==> config.mk <==
export PLATFORM = asap7
export DESIGN_NAME = fsm1_din_conditioner
export DESIGN_NICKNAME = d
export VERILOG_FILES = /design/src/rtl/fsm1_din_conditioner.sv
export SDC_FILE = /design/constraint.sdc
export NUM_CORES = 1
export LEC_CHECK = 0
export BUFFER_PORTS_ARGS = -buffer_cell BUFx2_ASAP7_75t_R
export CORE_MARGIN = 1
export CORE_UTILIZATION = 54
export CORNER = BC
export CTS_BUF_LIST = BUFx16f_ASAP7_75t_R
export DETAILED_ROUTE_END_ITERATION = 8
export MAX_ROUTING_LAYER = M5
export PLACE_DENSITY = 0.82
export SLEW_MARGIN = 25
export SYNTH_ARGS = -nofsm -noshare
export SYNTH_HDL_FRONTEND = slang
export SYNTH_SLANG_ARGS = --single-unit
==> constraint.sdc <==
# times in ps, capacitances in fF
create_clock -name Clock -period 210 [get_ports Clock]
set_input_delay 10.5 -clock Clock [delete_from_list [all_inputs] [get_ports Clock]]
set_output_delay 10.5 -clock Clock [all_outputs]
set_load 0.5 [all_outputs]
==> src/rtl/fsm1_din_conditioner.sv <==
// Din conditioner for the Ch-8 sequence detectors: 2-flop synchroniser, debounce FSM,
// one pulse per accepted rising edge, saturating pulse count. FSM1_DIN_GLITCH_COUNT_EN adds Glitch_count.
module fsm1_din_conditioner #(
  parameter int unsigned DEBOUNCE_CYCLES = 4,
  parameter int unsigned CNT_W           = 8
) (
  input  logic             Clock,
  input  logic             Reset,
  input  logic             Raw_in,
  input  logic             Enable,
  output logic             Pulse_out,
  output logic             Level_out,
  output logic [CNT_W-1:0] Pulse_count
`ifdef FSM1_DIN_GLITCH_COUNT_EN
  ,
  output logic [CNT_W-1:0] Glitch_count
`endif
);

  localparam int unsigned DW = $clog2(DEBOUNCE_CYCLES + 1);
  localparam logic [DW-1:0]    CNT_ONE = DW'(1);
  localparam logic [CNT_W-1:0] PC_ONE  = CNT_W'(1);

  typedef enum logic [1:0] {
    IDLE_LOW,
    ARMING_HIGH,
    STABLE_HIGH,
    ARMING_LOW
  } state_t;

  state_t          state, state_d;
  logic            s1, s;
  logic [DW-1:0]   cnt, cnt_d;
  logic            pulse_d, level_d, glitch, done;

  // The sample that triggers entry into an arming state counts as the first stable sample.
  always_comb begin
    done = (({{(32-DW){1'b0}}, cnt} + 32'd2) >= DEBOUNCE_CYCLES);
  end

  always_comb begin
    state_d = state;
    cnt_d   = cnt;
    glitch  = 1'b0;
    if (!Enable) begin
      state_d = IDLE_LOW;
      cnt_d   = '0;
    end else begin
      case (state)
        IDLE_LOW: begin
          if (s) begin
            state_d = ARMING_HIGH;
            cnt_d   = '0;
          end
        end
        ARMING_HIGH: begin
          if (!s) begin
            state_d = IDLE_LOW;
            cnt_d   = '0;
            glitch  = 1'b1;
          end else if (done) begin
            state_d = STABLE_HIGH;
            cnt_d   = '0;
          end else begin
            cnt_d = cnt + CNT_ONE;
          end
        end
        STABLE_HIGH: begin
          if (!s) begin
            state_d = ARMING_LOW;
            cnt_d   = '0;
          end
        end
        ARMING_LOW: begin
          if (s) begin
            state_d = STABLE_HIGH;
            cnt_d   = '0;
            glitch  = 1'b1;
          end else if (done) begin
            state_d = IDLE_LOW;
            cnt_d   = '0;
          end else begin
            cnt_d = cnt + CNT_ONE;
          end
        end
        default: begin
          state_d = IDLE_LOW;
          cnt_d   = '0;
        end
      endcase
    end
    pulse_d = (state == ARMING_HIGH) && (state_d == STABLE_HIGH);
    level_d = (state_d == STABLE_HIGH) || (state_d == ARMING_LOW);
  end

  always_ff @(posedge Clock) begin
    if (Reset) begin
      s1          <= 1'b0;
      s           <= 1'b0;
      state       <= IDLE_LOW;
      cnt         <= '0;
      Pulse_out   <= 1'b0;
      Level_out   <= 1'b0;
      Pulse_count <= '0;
    end else begin
      s1        <= Raw_in;
      s         <= s1;
      state     <= state_d;
      cnt       <= cnt_d;
      Pulse_out <= pulse_d;
      Level_out <= level_d;
      if (pulse_d && (Pulse_count != '1)) begin
        Pulse_count <= Pulse_count + PC_ONE;
      end
    end
  end

`ifdef FSM1_DIN_GLITCH_COUNT_EN
  always_ff @(posedge Clock) begin
    if (Reset) begin
      Glitch_count <= '0;
    end else if (glitch && (Glitch_count != '1)) begin
      Glitch_count <= Glitch_count + PC_ONE;
    end
  end
`else
  logic unused_glitch;
  always_comb unused_glitch = glitch;
`endif

endmodule

-- After elaboration in Yosys (flattened, before gate mapping)
Cells that the tools add are included.
- bits in registers: 17
- bits in latches: 0
- bits in writable memories: 0
- ROM bits: 0
- input port bits: 4
- output and inout port bits: 10
- memories kept: 0
- add/subtract/negate cells: 3
- $mul: 0
- div/mod/pow operators: 0
- $lt $le $gt $ge: 1
- equal/unequal tests: 8
- shifts and indexed selects: 0
- muxes and demuxes: 14
- bitwise gates (word level): 1
- reduce and logical (&&, ||, !) cells: 6
- operator list (operator ; count):
    $mux 3 ; 5
    $mux 2 ; 7
    $pmux 3 s4 ; 1
    $add 8x1->8 const B ; 1
    $eq 2x2->1 const B ; 4
    $ne 8x8->1 const B ; 1
    $pmux 2 s4 ; 1
    $add 3x2->4 const B ; 1
    $ge 4x3->1 const B ; 1
    $ne 2x2->1 const B ; 2
    $add 3x1->3 const B ; 1
    $eq 2x1->1 const B ; 1
    $logic_and 1x1->1 ; 2
    $logic_not 2->1 ; 1
    $reduce_and 2->1 ; 1
    $reduce_or 2->1 ; 1
    $logic_or 1x1->1 ; 1
    $not 1->1 ; 1

-- Longest topological paths before layout
Gate-level depths: netlist of the first run.
- depth after elaboration: 9
- gate-level depth with buffers: 5
- mapped depth without buffers: 4

-- Worst setup path before layout of the first run
Ideal clock, no wire load.
- path type: flip-flop to flip-flop
- from: reg, netlist name Level_out
- to: reg Pulse_count[7]
- library setup time: 15.1 ps
- arrival time: 151.8 ps
- required time: 194.9 ps
- slack: 43.1 ps
- cell stages (with the launch flop): 6
- path buffers: 1
- path through: DFFHQNx1 -> INVx4 -> OR5x1 -> BUFx6f -> OR5x1 -> AOI21x1
- RTL lines (element ; line ; text):
    end signal, assigned ; 113 ; Pulse_count <= Pulse_count + PC_ONE;
    end, declared ; 13 ; output logic [CNT_W-1:0] Pulse_count

==> results of run 1 <==
## state kept, by name, summed over array words and instances (netlist names)
signal	count
Pulse_count	8
cnt	2
Level_out	1
Pulse_out	1
s	1
s1	1
state	1
## cells in the mapped netlist (3+ instances only)
master and instances:
AND2x2 4, AND3x1 5, DFFHQNx1 15, INVx1 14
NOR2x1 7, OA211x2 3, OAI21x1 3, OR3x1 4
OR4x1 5, OR5x1 3
## final cells by class
cell class | instances | area share [%]
clock buffers | 3 | 7.127
clock inverters | 1 | 0.4320
inverters | 15 | 5.184
multi-input cells | 51 | 39.20
flip-flops and latches | 15 | 32.40
well taps | 32 | 6.911
repair buffers | 16 | 8.747
## how the worst min path moves through the flow
| stage | end | slack, ps | cells after the start |
|---|---|---|---|
| after floorplan | Pulse_count[7] | 5 | 1 |
| after global placement | Pulse_count[7] | 22 | 2 |
| after detailed placement | Pulse_count[7] | 22 | 2 |
| after CTS | Pulse_count[7] | 4 | 3 |
| after global routing | Pulse_count[7] | 4 | 3 |
| final | Pulse_count[7] | 4 | 3 |
## through the flow
stage	area [um2]	utilization, %	total power [mW]	hold WS, ps	worst slack (ps)
detailed placement	12.33	65.28	0.1195	22.31	33.52
finish	13.50	71.45	0.2979	4.200	34.44
floorplan	10.66	-	0.1168	5.234	43.05
global placement	12.33	65.28	0.1194	22.13	33.67
CTS	13.50	71.45	0.2983	4.037	35.59
global route	13.50	71.45	0.3035	4.393	31.61
## per-layer routing
layer	wire [um]	GRT usage, %	vias to the layer above
M7	0	-	-
M6	0	-	0
M5	9	3.002	0
M4	11	2.323	10
M3	77	10.26	34
M2	77	12.23	404
M1	-	-	324
## worst max-delay path, stage by stage, from the launching register on
cell and delay, ps:
DFFHQNx1 54, INVx4 8, OR5x1 53, OR5x1 39, AOI21x1 10
## kinds of logic (layout without fill, tap and decap cells)
family	after synthesis	count (layout)	share of synthesized area [%]
compound gates	12	12	13.41
xor+xnor	2	2	3.010
buf+inv	18	35	9.302
flops	15	15	41.04
simple gates	37	37	33.24
## power by group
part	internal [mW]	leakage [nW]	switching, mW	total [mW]
clock network	0.132	1.01	0.0482	0.180
logic	0.00357	4.90	0.00397	0.00754
registers	0.110	2.47	0.000909	0.111
==> run_results.csv, run 1 <==
group,metric,value,unit
synthesis,syn-cell-area,10.66,um2
sta,finalHoldViolations,0,
worst_setup_path,path_class,"flop to flop",
cts,cts.sinks,15,
job,cap_violations,0,
cts,cts_made_buffers,3,
finish,multi_input_area,5.293,um2
grt,grt_pass1_vias,721,
floorplanning,core,18.90,um2
grt,grt_max_degree,11,
worst_setup_path,r2r_cells,4,
worst_setup_path,end_kind,"flop",
sta,min_period,175.6,ps
cts,cts_tree,"built",
power,cellPowerDensity,22070,mW/mm2
finish,nFillCells,93,
worst_setup_path,rr_startpoint,"Level_out",
placement,numPortBuffers,13,
detailed_routing,viasPerCell,5.805,
finish,ff_latch_area,4.374,um2
synthesis,ys_seq_area_share,41.04,%
synthesis,synthArstFlopShare,0,%
grt,gr-total-overflow,0,
cts,h-tree-depth,1,
detailed_routing,vias,772,
placement,dp.cells,127,
detailed_routing,dr.pass1.iters,2,
floorplanning,rows,16,
placement,gp_congestion,0.5489,
floorplanning,io_pins,14,
floorplanning,die_x,6.442,um
finish,stdcell_count,133,
grt,grtUsageTotal,7.352,%
cts,cts_root_buf,"BUFx16f",
sta,setup_viol,0,
synthesis,syn-num-nets,88,
worst_setup_path,crit_start,"Level_out",
detailed_routing,ant_nets,0,
grt,grt_pass1_wl,299,um
synthesis,synth_seq_cells,15,
synthesis,ys_warn_count,1,
cts,insertion_delay,28,ps
finish,num_antenna_cells,0,
detailed_routing,wl_per_cell,1.308,um
sta,slew_violations,0,
sta,tightest_slew,50.82,ps
synthesis,synth_top_area_cell,"DFFHQNx1",
floorplanning,fp.dieH,6.442,um
floorplanning,start_util,56.40,%
finish,layout_common_cells,"15 x DFFHQNx1, 15 x BUFx2, 14 x INVx1",
detailed_routing,drc_errors,0,
synthesis,ys.flop_type,"DFFHQNx1",
cts,post-cts-setup-buffers,0,
worst_setup_path,r2r-end,"Pulse_count[7]",
cts,clk_pin_slew,7,ps
cts,ctsResizeCount,0,
sta,grt_setup_unrepaired,"no",
floorplanning,dieArea,41.50,um2
worst_setup_path,cp-endpoint,"Pulse_count[7]",
min_path,min_path_type,"input pin to flop",
cts,cts_max_path_buffers,2,
cts,ctsHoldBuffers,2,
sta,finalClockSkew,1.436,ps
sta,slew_headroom,84.12,%
synthesis,synth.top_cell.area_share,41.04,%
synthesis,yosys-top-cells-area,"DFFHQNx1 41%, INVx1 5.7%, NOR2x1 5.7%, OR4x1 4.8%, AND3x1 4.1%",
worst_setup_path,worst_setup_path_start_kind,"flop",
worst_setup_path,cp.required,228,ps
sta,clock.fmax,5696,MHz
finish,syn_to_final_growth,26.68,%
worst_setup_path,cp.arrival,194,ps
synthesis,syn-instance-count,84,
synthesis,syn_avg_cell_area,0.1269,um2
worst_setup_path,crit_fanout,9,
sta,fin_crit_sh,83.60,%
power,vdd.ir_drop.worst,8.312,mV
detailed_routing,first_iter_violations,15,
placement,dpl.hpwl,124,um
worst_setup_path,regToRegSetupSlack,34,ps
min_path,holdCritStartpoint,"Reset",
synthesis,yosysUniqueCellTypes,27,
power,p_leak,8.376,nW
finish,drive_gt1_share,36.63,%
finish,final_nets,106,
sta,tns,0,ps
run_status,status,"completed",
detailed_routing,wirelength,174,um
(Power assumes the default switching activity.)
==> run 2, diff against run 1 <==
clock period = 180 ps   (was 210 ps; I/O delays follow)
==> run 2 against run 1 <==
Against the previous run: via count rose by 9.7%; sequential share of layout area down 1.6 points; register-to-register slack got worse by 20 ps; worst setup slack worse by 20 ps; die area is the same; first-iteration DRC count is 33% lower; sequential power increased by 16%; combinational power is 30% higher; clock power is 16% higher; cell count increased by 6.0%; critical path type unchanged; highest routed layer unchanged.
==> run_results.csv, run 2 (synthesized netlist as in run 1, its figures left out) <==
group,metric,value,unit
worst_setup_path,r2r-end,"Pulse_count[7]",
detailed_routing,ant_nets,0,
worst_setup_path,cp.arrival,182,ps
cts,cts_root_buf,"BUFx16f",
finish,reg_top3,"Pulse_count x8, cnt x2",
placement,gp_congestion,0.5654,
grt,grtUsageTotal,8.516,%
sta,finalClockSkew,1.024,ps
cts,insertion_delay,28,ps
detailed_routing,dr.pass1.iters,2,
sta,min_period,165.1,ps
finish,drive_gt1_share,40.37,%
floorplanning,start_util,56.40,%
cts,ctsResizeCount,0,
grt,grt_pass1_wl,341,um
power,p_clk_share,60.0,%
worst_setup_path,critPathMaxStageDelay,55,ps
worst_setup_path,worst-path-stages,3,
placement,numPortBuffers,13,
finish,nFillCells,87,
sta,grt_setup_unrepaired,"no",
worst_setup_path,cp.required,197,ps
worst_setup_path,crit_start,"state[0]",
worst_setup_path,rr_startpoint,"state[0]",
sta,tightest_slew,50.03,ps
sta,slew_headroom,84.37,%
floorplanning,dieArea,41.50,um2
power,sw_frac_of_total,17.59,%
floorplanning,io_pins,14,
grt,grt_pass1_vias,804,
cts,ctsHoldBuffers,2,
worst_setup_path,worst_setup_path_start_kind,"flop",
worst_setup_path,crit_fanout,9,
detailed_routing,vias,847,
worst_setup_path,regToRegSetupSlack,15,ps
power,cellPowerDensity,24430,mW/mm2
grt,grt_max_degree,11,
sta,whs,4.176,ps
grt,gr-total-overflow,0,
worst_setup_path,crit_path_cell_trace,"OR5x1 > OR5x1 > AOI21x1",
detailed_routing,viasPerCell,6.007,
power,power.total,0.3466,mW
min_path,min_path_type,"input pin to flop",
detailed_routing,wirelength,204,um
sta,tns,0,ps
placement,dpl.hpwl,142.3,um
run_status,status,"completed",
sta,clock.fmax,6056,MHz
worst_setup_path,r2r_cells,3,
worst_setup_path,crit_family,"simple AND/OR/NAND/NOR gates",
detailed_routing,first_iter_violations,10,
sta,setup_viol,0,
worst_setup_path,cp-endpoint,"Pulse_count[7]",
finish,syn_to_final_growth,33.10,%
floorplanning,fp.dieH,6.442,um
finish,final_nets,114,
cts,clk_pin_slew,7,ps
power,seq_power_share,37.1,%
cts,cts.sinks,15,
sta,fin_crit_sh,91.74,%
min_path,min_path_cells,3,
cts,post-cts-setup-buffers,0,
cts,cts_max_path_buffers,2,
power,p_switching,0.06097,mW
finish,num_antenna_cells,0,
cts,cts_tree,"built",
detailed_routing,wl_per_cell,1.447,um
finish,stdcell_count,141,
finish,layout_common_cells,"15 x DFFHQNx1, 15 x INVx1, 15 x BUFx2",
power,p_leak,9.579,nW
worst_setup_path,path_class,"flop to flop",
worst_setup_path,cp_common_cell,"OR5x1",
power,vdd.ir_drop.worst,9.845,mV
worst_setup_path,cpMaxStageDelayCell,"OR5x1",
cts,cts_made_buffers,3,
detailed_routing,drc_errors,0,
job,cap_violations,0,
worst_setup_path,path_buf_inv,0,
sta,slew_violations,0,
power,power.internal,0.2856,mW
floorplanning,die_x,6.442,um
sta,finalHoldViolations,0,
cts,h-tree-depth,1,
finish,largest_reg_flops,8,
floorplanning,rows,16,
worst_setup_path,end_kind,"flop",
power,combPwrFrac,2.8,%
floorplanning,core,18.90,um2
placement,dp.cells,135,
finish,top_register,"Pulse_count",
-- run 2: cell count changes in the layout (fill, tap and decap cells not counted) --
cell,change
INVx2,-1
INVx1,+1
BUFx3,+8
-- run 2: worst min path at each step --
stage                     endpoint   from  slack (ps)
finish              Pulse_count[7]  Reset           4
global route        Pulse_count[7]  Reset           5
CTS                 Pulse_count[7]  Reset           3
detailed placement  Pulse_count[7]  Reset          21
global placement    Pulse_count[7]  Reset          21
floorplan           Pulse_count[7]  Reset           4
-- run 2: final cells by class --
cell class / count / area [um2] / area share (%)
Clock inverter: 1 / 0.04374 / 0.3083
Sequential cell: 15 / 4.374 / 30.83
Clock buffer: 3 / 0.9623 / 6.783
Multi-Input combinational cell: 51 / 5.293 / 37.31
Tap cell: 32 / 0.9331 / 6.578
Timing Repair Buffer: 24 / 1.881 / 13.26
Inverter: 15 / 0.6998 / 4.933
-- run 2: worst min-delay path, cell delays in order --
cell	delay (ps)
BUFx2	10
BUFx2	15
AOI21x1	7
-- run 2: power groups by stage --
stage                     logic (mW)  registers [mW]  clock network [mW]
final                        0.00979           0.129               0.208
after global routing          0.0102           0.129               0.212
after CTS                    0.00969           0.129               0.208
after detailed placement     0.00868           0.131                   0
after global placement       0.00860           0.131                   0
after floorplan              0.00485           0.131                   0
-- run 2: metrics by stage --
step	instance area [um2]	util, %	setup WS [ps]
finish	14.19	75.08	14.87
global route	14.19	75.08	11.48
CTS	14.19	75.08	15.88
detailed placement	13.03	68.98	14.35
global placement	13.03	68.98	16.52
floorplan	10.66	-	13.05
-- run 2: layer usage --
metal / vias up / global-route usage (%) / part of all wire, % / wire length (um)
M6: 0 / - / 0 / 0
M4: 10 / 2.525 / 8.8 / 18
M5: 0 / 3.002 / 2.5 / 5
M2: 449 / 12.75 / 38 / 78
M3: 48 / 13.55 / 50 / 101
M7: - / - / 0 / 0
M1: 340 / - / - / -
